<file path="src/rtl/lsu_pkg.sv">
// Shared definitions for the load/store unit: funct3 encodings, FSM states,
// error codes and an access-size helper.
package lsu_pkg;

  localparam logic [2:0] F3_B  = 3'b000;
  localparam logic [2:0] F3_H  = 3'b001;
  localparam logic [2:0] F3_W  = 3'b010;
  localparam logic [2:0] F3_D  = 3'b011;
  localparam logic [2:0] F3_BU = 3'b100;
  localparam logic [2:0] F3_HU = 3'b101;
  localparam logic [2:0] F3_WU = 3'b110;

  typedef enum logic [1:0] {
    IDLE    = 2'd0,
    RD_WAIT = 2'd1,
    RESP    = 2'd2
  } state_t;

  localparam logic [1:0] ERR_MISALIGN = 2'b01;
  localparam logic [1:0] ERR_TIMEOUT  = 2'b10;
  localparam logic [1:0] ERR_ILLEGAL  = 2'b11;

  // Number of bytes touched by an access of encoded size 0..3.
  function automatic logic [3:0] size_bytes(input logic [1:0] size);
    return 4'd1 << size;
  endfunction

endpackage

</file>
<file path="src/rtl/lsu_align.sv">
// Combinational lane logic: request decode (lane mask, store shift, alignment,
// legality) and load-side extract plus sign/zero extension.
module lsu_align
  import lsu_pkg::*;
#(
  parameter  int DATA_W = 32,
  localparam int LANES  = DATA_W / 8,
  localparam int OFF_W  = $clog2(LANES)
) (
  input  logic [2:0]        funct3,
  input  logic [OFF_W-1:0]  offset,
  input  logic [DATA_W-1:0] wdata,
  output logic [LANES-1:0]  lane_mask,
  output logic [DATA_W-1:0] store_data,
  output logic              misaligned,
  output logic              illegal,
  input  logic [DATA_W-1:0] rdata,
  input  logic [OFF_W-1:0]  ld_offset,
  input  logic [1:0]        ld_size,
  input  logic              ld_unsigned,
  output logic [DATA_W-1:0] load_data
);

  logic [3:0]       nbytes;
  logic [LANES-1:0] base_mask;

  assign nbytes = size_bytes(funct3[1:0]);

  always_comb begin
    base_mask = '0;
    for (int i = 0; i < LANES; i++) begin
      base_mask[i] = (i < int'(nbytes));
    end
  end

  assign lane_mask  = base_mask << offset;
  assign store_data = wdata << {offset, 3'b000};
  assign misaligned = (4'(offset) & (nbytes - 4'd1)) != 4'd0;

  // Doubleword accesses only exist when the data path is 64 bits wide.
  assign illegal = (funct3 == 3'b111) ||
                   ((DATA_W == 32) && ((funct3 == F3_D) || (funct3 == F3_WU)));

  always_comb begin
    logic [DATA_W-1:0] shifted;
    logic              sign;
    int                nbits;
    shifted   = rdata >> {ld_offset, 3'b000};
    nbits     = 8 << ld_size;
    sign      = 1'b0;
    load_data = '0;
    case (ld_size)
      2'd0:    sign = shifted[7];
      2'd1:    sign = shifted[15];
      2'd2:    sign = shifted[31];
      default: sign = shifted[DATA_W-1];
    endcase
    if (ld_unsigned) begin
      sign = 1'b0;
    end
    for (int i = 0; i < DATA_W; i++) begin
      load_data[i] = (i < nbits) ? shifted[i] : sign;
    end
  end

endmodule

</file>
<file path="src/rtl/lsu_ctrl.sv">
// Load/store unit between execute and the data-memory port: one request per
// handshake, single-cycle stores, loads wait for read data with a timeout.
module lsu_ctrl
  import lsu_pkg::*;
#(
  parameter  int DATA_W  = 32,
  parameter  int ADDR_W  = 32,
  parameter  int TIMEOUT = 15,
  localparam int LANES   = DATA_W / 8,
  localparam int OFF_W   = $clog2(LANES)
) (
  input  logic              clk_i,
  input  logic              rst_n_i,
  input  logic              req_valid_i,
  output logic              req_ready_o,
  input  logic              req_we_i,
  input  logic [2:0]        funct3_i,
  input  logic [ADDR_W-1:0] addr_i,
  input  logic [DATA_W-1:0] wdata_i,
  output logic [ADDR_W-1:0] d_addr_o,
  output logic [DATA_W-1:0] d_wdata_o,
  output logic [LANES-1:0]  d_we_o,
  output logic [LANES-1:0]  d_rd_o,
  input  logic              d_rvalid_i,
  input  logic [DATA_W-1:0] d_rdata_i,
  output logic              load_ready_o,
  output logic [DATA_W-1:0] rdata_o,
  output logic              store_done_o,
  output logic              err_o,
  output logic [1:0]        err_code_o
);

  state_t state, next_state;

  logic              idle_ok, accept, req_ok, store_go, load_go, timed_out;
  logic [LANES-1:0]  lane_mask;
  logic [DATA_W-1:0] store_data, load_data;
  logic              misaligned, illegal;
  logic [ADDR_W-1:0] aligned_addr;

  logic [OFF_W-1:0]  ld_offset;
  logic [1:0]        ld_size;
  logic              ld_unsigned;
  logic [LANES-1:0]  ld_mask;
  logic [ADDR_W-1:0] ld_addr;
  logic [7:0]        cnt;
  logic [DATA_W-1:0] rdata_q;
  logic              err_q, store_done_q;
  logic [1:0]        err_code_q;

  // Qualifying with rst_n_i keeps every output quiet while reset is held.
  assign idle_ok      = (state == IDLE) && rst_n_i;
  assign accept       = req_valid_i && idle_ok;
  assign req_ok       = accept && !illegal && !misaligned;
  assign store_go     = req_ok && req_we_i;
  assign load_go      = req_ok && !req_we_i;
  assign timed_out    = (cnt == 8'(TIMEOUT - 1));
  assign aligned_addr = {addr_i[ADDR_W-1:OFF_W], {OFF_W{1'b0}}};

  lsu_align #(
    .DATA_W(DATA_W)
  ) u_align (
    .funct3     (funct3_i),
    .offset     (addr_i[OFF_W-1:0]),
    .wdata      (wdata_i),
    .lane_mask  (lane_mask),
    .store_data (store_data),
    .misaligned (misaligned),
    .illegal    (illegal),
    .rdata      (d_rdata_i),
    .ld_offset  (ld_offset),
    .ld_size    (ld_size),
    .ld_unsigned(ld_unsigned),
    .load_data  (load_data)
  );

  always_ff @(posedge clk_i or negedge rst_n_i) begin
    if (!rst_n_i) begin
      state <= IDLE;
    end else begin
      state <= next_state;
    end
  end

  always_comb begin
    next_state = state;
    case (state)
      IDLE:    if (load_go) next_state = RD_WAIT;
      RD_WAIT: begin
        if (d_rvalid_i) begin
          next_state = RESP;
        end else if (timed_out) begin
          next_state = IDLE;
        end
      end
      RESP:    next_state = IDLE;
      default: next_state = IDLE;
    endcase
  end

  always_comb begin
    req_ready_o  = idle_ok;
    load_ready_o = (state == RESP);
    d_we_o       = '0;
    d_rd_o       = '0;
    d_addr_o     = '0;
    d_wdata_o    = '0;
    case (state)
      IDLE: begin
        if (store_go) begin
          d_we_o    = lane_mask;
          d_wdata_o = store_data;
          d_addr_o  = aligned_addr;
        end else if (load_go) begin
          d_rd_o    = lane_mask;
          d_addr_o  = aligned_addr;
        end
      end
      RD_WAIT: begin
        d_rd_o   = ld_mask;
        d_addr_o = ld_addr;
      end
      default: ;
    endcase
  end

  // A read response arriving on the final allowed cycle still beats the timeout.
  always_ff @(posedge clk_i or negedge rst_n_i) begin
    if (!rst_n_i) begin
      ld_offset    <= '0;
      ld_size      <= '0;
      ld_unsigned  <= 1'b0;
      ld_mask      <= '0;
      ld_addr      <= '0;
      cnt          <= '0;
      rdata_q      <= '0;
      err_q        <= 1'b0;
      err_code_q   <= '0;
      store_done_q <= 1'b0;
    end else begin
      err_q        <= 1'b0;
      store_done_q <= 1'b0;
      case (state)
        IDLE: begin
          if (accept) begin
            if (illegal) begin
              err_q      <= 1'b1;
              err_code_q <= ERR_ILLEGAL;
            end else if (misaligned) begin
              err_q      <= 1'b1;
              err_code_q <= ERR_MISALIGN;
            end else if (req_we_i) begin
              store_done_q <= 1'b1;
            end else begin
              ld_offset   <= addr_i[OFF_W-1:0];
              ld_size     <= funct3_i[1:0];
              ld_unsigned <= funct3_i[2];
              ld_mask     <= lane_mask;
              ld_addr     <= aligned_addr;
              cnt         <= '0;
            end
          end
        end
        RD_WAIT: begin
          if (d_rvalid_i) begin
            rdata_q <= load_data;
          end else if (timed_out) begin
            err_q      <= 1'b1;
            err_code_q <= ERR_TIMEOUT;
            rdata_q    <= '0;
          end else begin
            cnt <= cnt + 8'd1;
          end
        end
        default: ;
      endcase
    end
  end

  assign rdata_o      = rdata_q;
  assign store_done_o = store_done_q;
  assign err_o        = err_q;
  assign err_code_o   = err_code_q;

endmodule

</file>
<file path="config.mk">
export PLATFORM = ihp-sg13g2
export DESIGN_NAME = lsu_ctrl
export DESIGN_NICKNAME = d
export VERILOG_FILES = /design/src/rtl/lsu_pkg.sv /design/src/rtl/lsu_align.sv /design/src/rtl/lsu_ctrl.sv
export SDC_FILE = /design/constraint.sdc
export NUM_CORES = 1
export LEC_CHECK = 0
export BUFFER_PORTS_ARGS = -buffer_cell sg13g2_buf_2
export CORE_ASPECT_RATIO = 1.75
export CORE_MARGIN = 18
export CORE_UTILIZATION = 56
export CTS_CLUSTER_SIZE = 6
export DETAILED_ROUTE_END_ITERATION = 7
export GPL_TIMING_DRIVEN = 0
export PLACE_DENSITY = 0.88
export SYNTH_ARGS = -nofsm -noshare
export SYNTH_HDL_FRONTEND = slang
export SYNTH_SLANG_ARGS = --single-unit
</file>
<file path="constraint.sdc">
create_clock -name clk_i -period 2.4 [get_ports clk_i]
set_input_delay 0.24 -clock clk_i [delete_from_list [all_inputs] [get_ports clk_i]]
set_output_delay 0.24 -clock clk_i [all_outputs]
set_load 0.03 [all_outputs]
</file>
==> run metrics, run 1 <==
worst clock skew=0.00738 ns; total clock buffers created by CTS=17; Setup TNS Final=0 ns; xor/xnor cell area share of the yosys netlist=0.756%; highest net fanout along the worst path=8; leakage power of the design=362 nW; fraction of Metal2 tracks used by global routing=36.6%; violations in the final reports=fanout limit; multiplexer share of the synthesized area=15.7%; total power draw=0.00478 W; proportion of netlist area held by the largest area contributor=43.4%; biggest cell delay along the critical path=0.25 ns; clock tree root driver cell=sg13g2_buf_8; placed cell area=0.0119 mm^2; via-per-instance ratio=6.72; period utilization=87.2%; PD cells=377 mW/mm^2; synthesized area per cell=16.6 um^2; path type of the worst setup path=in2out; P&R area growth vs syn=32.1%; count of max-cap constraint violations=0; initial core utilization=57.3%; slew at the pin closest to its max-slew limit=0.390 ns; #FFs+latches synth=85; number of hold buffers added after CTS=0; Yosys warning total=1; Vert. Die Dim=209 um; synthesized-area fraction occupied by ao, oa, aoi and oai cells=12.3%; width of the die=135 um; diodes inserted=0; Total Die Area=0.0282 mm^2; initial DRC count=462; tap cell count=0; TritonCTS clock tree=done; number of design rule violations left after detail routing=0; pins over their fanout limit=1; Most Used Layer, Global Route=Metal2; sequential element share of the synthesized area=43.4%; post-layout minimum cycle time=2.09 ns; max frequency=478 MHz; share of the core filled with cells=75.7%; wire length of the first global-routing pass=42.7 mm; fraction of layout instances using a drive strength above 1=28.8%; Pre-Repair DR Iteration Count=7; startpoint kind of the worst setup timing path=primary input; IR Drop Worst-Case VDD=0.00497 V; CP max stage cell=sg13g2_buf_1; arrival time of the worst setup path=1.85 ns; count of endpoints failing hold in the final timing report=0; predominant post-synthesis flop cell=sg13g2_dfrbpq_1; largest family of logic cells by synthesized area=simple AND/OR/NAND/NOR gates; Metal4 demand-to-capacity share in global routing=2.59%; Clock Sinks=85; Reg clk slew, reported paths=0.03 ns; half-perimeter wire length after detailed placement=23.1 mm; Worst EP required=2.16 ns; Cell Chain, Critical Path=buf_2 > buf_1 > buf_1 > and3_1 > nand3_1 > buf_2 > buf_1 > buf_1 > buf_1 > nor2_1 > buf_2; Placed Cells incl. Taps=838; pin count of the biggest net entering global routing=17; via count of the first global-routing pass=5652; result of the run=complete, but fails checks; overall routed net length=28.7 mm; number of non-filler instances in the completed layout=867; total of cells resized after clock tree synthesis=0; maximum level of the CTS H-tree=4; synthesized-area fraction occupied by and/or/nand/nor cells=22.1%; nets=962; Routed wire per std cell=33.1 um; Final Max Slew Viols=0; worst rel slew slack=84.4%; unrepaired setup endpoints after global routing=false; Cells after Synth=578; vias post-DR=5830; area of all placed cells without fillers=0.0127 mm^2; number of filler instances in the final layout=686; synth top area cells=sg13g2_dfrbpq_1 (43%), sg13g2_mux2_1 (15%), sg13g2_a21o_1 (5.7%); number of nets with antenna violations after detailed routing=0; most common library cell in the layout ignoring fill and taps=sg13g2_buf_2; global route total overflow=0; most frequent cells in the layout=sg13g2_buf_2 (222), sg13g2_buf_1 (85), sg13g2_dfrbpq_1 (85); Core Region=0.0167 mm^2; GR Util Metal3=18.1%; summed instance area of the synthesized netlist=0.00960 mm^2; number of setup violations in the final report=0; Post CTS Setup Buffer Count=0; top cell type by total area after synthesis=sg13g2_dfrbpq_1; capturing element type of the critical path=output port; maximum count of clock buffers along a single path=2; number of antenna violations at the first check in global routing=0; Rows=45; library cell appearing most often on the critical path=sg13g2_buf_1; total global routing track utilization=13.8%; top-level I/O count=214; number of unique standard cell types used by synthesis=31; number of buffers inserted by port buffering=208; source-to-sink clock delay at the later pin of the worst-skew pair=0.30 ns; path category of the worst min-delay check=in2reg; routability congestion estimate from global placement=0.638
==> Yosys cell counts, types with 12 or more instances <==
library cell,instances
sg13g2_buf_2,14
sg13g2_buf_1,33
sg13g2_a21o_1,43
sg13g2_nor3_1,19
sg13g2_a22oi_1,35
sg13g2_mux2_1,81
sg13g2_nand3_1,46
sg13g2_nor2_1,41
sg13g2_a21oi_1,19
sg13g2_dfrbpq_1,85
sg13g2_nand2_1,28
sg13g2_and2_1,51
sg13g2_or2_1,12
==> power breakdown <==
part           switching [W]  internal [W]
clock               0.000472       0.00101
sequential          0.000113       0.00224
combinational       0.000506      0.000440
==> layer usage <==
metal,vias up,routed length (um)
Metal2,2694,14000
Metal5,-,4
Metal1,2690,-
Metal4,2,3610
Metal3,444,11100
==> flip-flops by register name, summed over array words and instances (netlist names) <==
register and count:
store_done_o 1, err_o 1, ld_addr 30, ld_mask 4, state 2, err_code_o 2, rdata_o 32, ld_offset 2
ld_unsigned 1, ld_size 2, cnt 8
==> cells by family after synthesis <==
logic type | count (synthesis)
AO/OA/AOI/OAI | 106
flip-flops | 85
multiplexers | 82
AND/OR/NAND/NOR | 236
other | 1
buffers and inverters | 63
XOR/XNOR | 5
==> path summary, 6_finish.rpt <==
check                                     startpoint                        end  slack, ns  depth (start not counted)
setup reg to reg                state[0]$_DFFE_PN0P_     ld_mask[1]$_DFFE_PN0P_       0.71                          7
min in group asynchronous                    rst_n_i     rdata_o[3]$_DFFE_PN0P_       0.33                          2
hold reg to reg            err_code_o[0]$_DFFE_PN0P_  err_code_o[0]$_DFFE_PN0P_       0.30                          2
max in group asynchronous                    rst_n_i    ld_addr[19]$_DFFE_PN0P_       1.22                          5
setup / recovery                             rst_n_i              d_wdata_o[22]       0.31                         11
hold / removal                            addr_i[21]    ld_addr[21]$_DFFE_PN0P_       0.14                          2
==> area by class of cell <==
type	count	area (um^2)	share of cell area, %
plain buffers	52	484	3.82
clock buffers	17	749	5.91
clock inverters	11	59.9	0.472
inverters	11	59.9	0.472
multi-input cells	429	4880	38.5
flip-flops and latches	85	4160	32.8
tie cells	2	14.5	0.114
repair buffers	260	2260	17.9
==> worst max-delay path, delay by kind of cell <==
kind | cells | cell delay (ns)
and+or+nand+nor | 3 | 0.39
buffers and inverters | 8 | 1.22
==> stage by stage <==
| step | worst slack (ns) | hold slack (ns) |
|---|---|---|
| 2_1_floorplan | 0.936 | 0.286 |
| 3_3_place_gp | -0.0190 | 0.280 |
| 3_5_place_dp | 0.275 | 0.290 |
| 4_1_cts | 0.280 | 0.116 |
| 5_1_grt | 0.154 | 0.119 |
| 6_report | 0.308 | 0.142 |
Power figures use the tool's default switching activity.
==> run 2: changes to the inputs <==
- CORE_ASPECT_RATIO: 1.75 -> 1.1
- SLEW_MARGIN: unset -> 20
==> run 2 against run 1 <==
- the run still ends with fanout limit unresolved
- critical path depth is 1 higher
- global-route usage is 1.5 points lower
- clock power is 40% lower
- sequential share of layout area is 0.92 points higher
- hold slack worse by 0.041 ns
- critical path type unchanged
==> run metrics, run 2 (synthesis results as in run 1) <==
number of flip-flops under the largest register name=32; TritonCTS clock tree=done; arrival time of the worst setup path=1.98 ns; Core Region=0.0169 mm^2; total internal power=0.00320 W; fraction of layout instances using a drive strength above 1=29.0%; net switching share of the total power=23.2%; max frequency=451 MHz; path category of the worst min-delay check=in2reg; Metal2 layer wirelength in the final routing=13.3 mm; post-layout minimum cycle time=2.22 ns; Routed wire per std cell=29.7 um; pins over their fanout limit=1; half-perimeter wire length after detailed placement=21.4 mm; Vert. Die Dim=173 um; power share of the sequential group=56.4%; width of the die=161 um; maximum count of clock buffers along a single path=2; top routing layer used=Metal5; vias post-DR=5617; diodes inserted=0; net switching component of the power=0.000967 W; hold endpoint=ld_addr[7]$_DFFE_PN0P_; Worst R2R Path Depth=7; leakage power of the design=379 nW; most frequent cells in the layout=sg13g2_buf_2 (224), sg13g2_dfrbpq_1 (85), sg13g2_buf_1 (84); total global routing track utilization=12.3%; clock tree root driver cell=sg13g2_buf_4; combinational share of power=22.3%; hold_sp=addr_i[7]; Metal3 wire len=10.5 mm; Hold Path Stages=2; Rows=36; source-to-sink clock delay at the later pin of the worst-skew pair=0.34 ns; most common library cell in the layout ignoring fill and taps=sg13g2_buf_2; PD cells=338 mW/mm^2; number of setup violations in the final report=0; initial DRC count=312; Metal4 Wirelength=1.92 mm; P&R area growth vs syn=28.5%; startpoint kind of the worst setup timing path=primary input; wire length of the first global-routing pass=39.1 mm; capturing element type of the critical path=output port; period utilization=92.3%; portion of total power attributed to the clock network=21.3%; initial core utilization=56.7%; startpoint of the most critical register-to-register path=state[0]$_DFFE_PN0P_; top-level I/O count=214; Setup TNS Final=0 ns; worst clock skew=0.00637 ns; overall routed net length=25.8 mm; total clock buffers created by CTS=17; area of all placed cells without fillers=0.0123 mm^2; placed cell area=0.0119 mm^2; count of endpoints failing hold in the final timing report=0; total power draw=0.00416 W; routability congestion estimate from global placement=0.632; number of hold buffers added after CTS=0; Worst EP required=2.16 ns; number of buffers inserted by port buffering=208; highest net fanout along the worst path=8; Reg-to-Reg End=ld_addr[31]$_DFFE_PN0P_; path type of the worst setup path=in2out; maximum level of the CTS H-tree=4; Reg clk slew, reported paths=0.03 ns; count of max-cap constraint violations=0; Pre-Repair DR Iteration Count=5; result of the run=complete, but fails checks; number of antenna violations at the first check in global routing=0; IR Drop Worst-Case VDD=0.00476 V; tap cell count=0; Final Max Slew Viols=0; worst rel slew slack=84.5%; pin count of the biggest net entering global routing=17; Total Die Area=0.0279 mm^2; Clock Sinks=85; number of nets with antenna violations after detailed routing=0; violations in the final reports=fanout limit; global route total overflow=0; slew at the pin closest to its max-slew limit=0.388 ns; via count of the first global-routing pass=5386; number of design rule violations left after detail routing=0; via-per-instance ratio=6.47; nets=963; unrepaired setup endpoints after global routing=false; slack of the worst reg-to-reg path=0.75 ns
[run 2: changes by cell type in the layout (fill, tap and decap cells not counted), sizes merged]
cell,previous run,this run
buf,329,330
[run 2: timing repair]
action,in CTS,in global routing
setup buffers,0,0
gates resized for setup,0,2
setup endpoints to repair,0,15
[run 2: per-stage QoR]
step | cells | hold WS (ns) | util [%] | setup WS, ns
3_3_place_gp | 787 | 0.278 | 67.9 | -0.0236
5_1_grt | 868 | 0.0562 | 72.9 | 0.0138
3_5_place_dp | 840 | 0.283 | 70.2 | 0.0228
2_1_floorplan | 579 | 0.286 | - | 0.936
6_report | 868 | 0.100 | 72.9 | 0.184
4_1_cts | 868 | 0.0832 | 72.9 | 0.0104
[run 2: final cells by class]
class,instances,area [um^2]
tie,2,14.5
sequential,85,4160
clock buffer,17,392
inverter,11,59.9
clock inverter,11,59.9
buffer,52,484
multi-input combinational,429,4880
fill,761,4590
timing repair buffer,261,2280
[run 2: power by group through the flow]
stage               Sequential (W)  Clock, W  Combinational [W]
global placement           0.00236         0           0.000857
floorplan                  0.00241         0           0.000518
global route               0.00237  0.000962           0.000989
finish                     0.00235  0.000887           0.000926
detailed placement         0.00236         0           0.000917
CTS                        0.00235  0.000898           0.000921
[run 2: layer usage]
metal | vias up | GRT usage (%)
Metal1 | 2686 | -
Metal5 | - | 0
Metal3 | 349 | 17.5
Metal2 | 2580 | 33.3
Metal4 | 2 | 0.404
[run 2: critical path, cell delays in order]
cell and delay [ns]:
sg13g2_buf_2 0.05, sg13g2_buf_1 0.15, sg13g2_buf_2 0.20, sg13g2_buf_2 0.18, sg13g2_and3_1 0.18, sg13g2_nand3_1 0.10
sg13g2_buf_2 0.11, sg13g2_buf_1 0.16, sg13g2_buf_2 0.13, sg13g2_buf_1 0.16, sg13g2_nor3_1 0.16, sg13g2_buf_2 0.15
[run 2: how the worst max path moves through the flow]
stage                    from       endpoint  slack [ns]
floorplan           addr_i[0]  d_wdata_o[10]        0.94
global placement      rst_n_i   d_wdata_o[5]       -0.02
detailed placement    rst_n_i  d_wdata_o[14]        0.02
CTS                   rst_n_i  d_wdata_o[14]        0.01
global route          rst_n_i  d_wdata_o[10]        0.01
finish                rst_n_i  d_wdata_o[14]        0.18
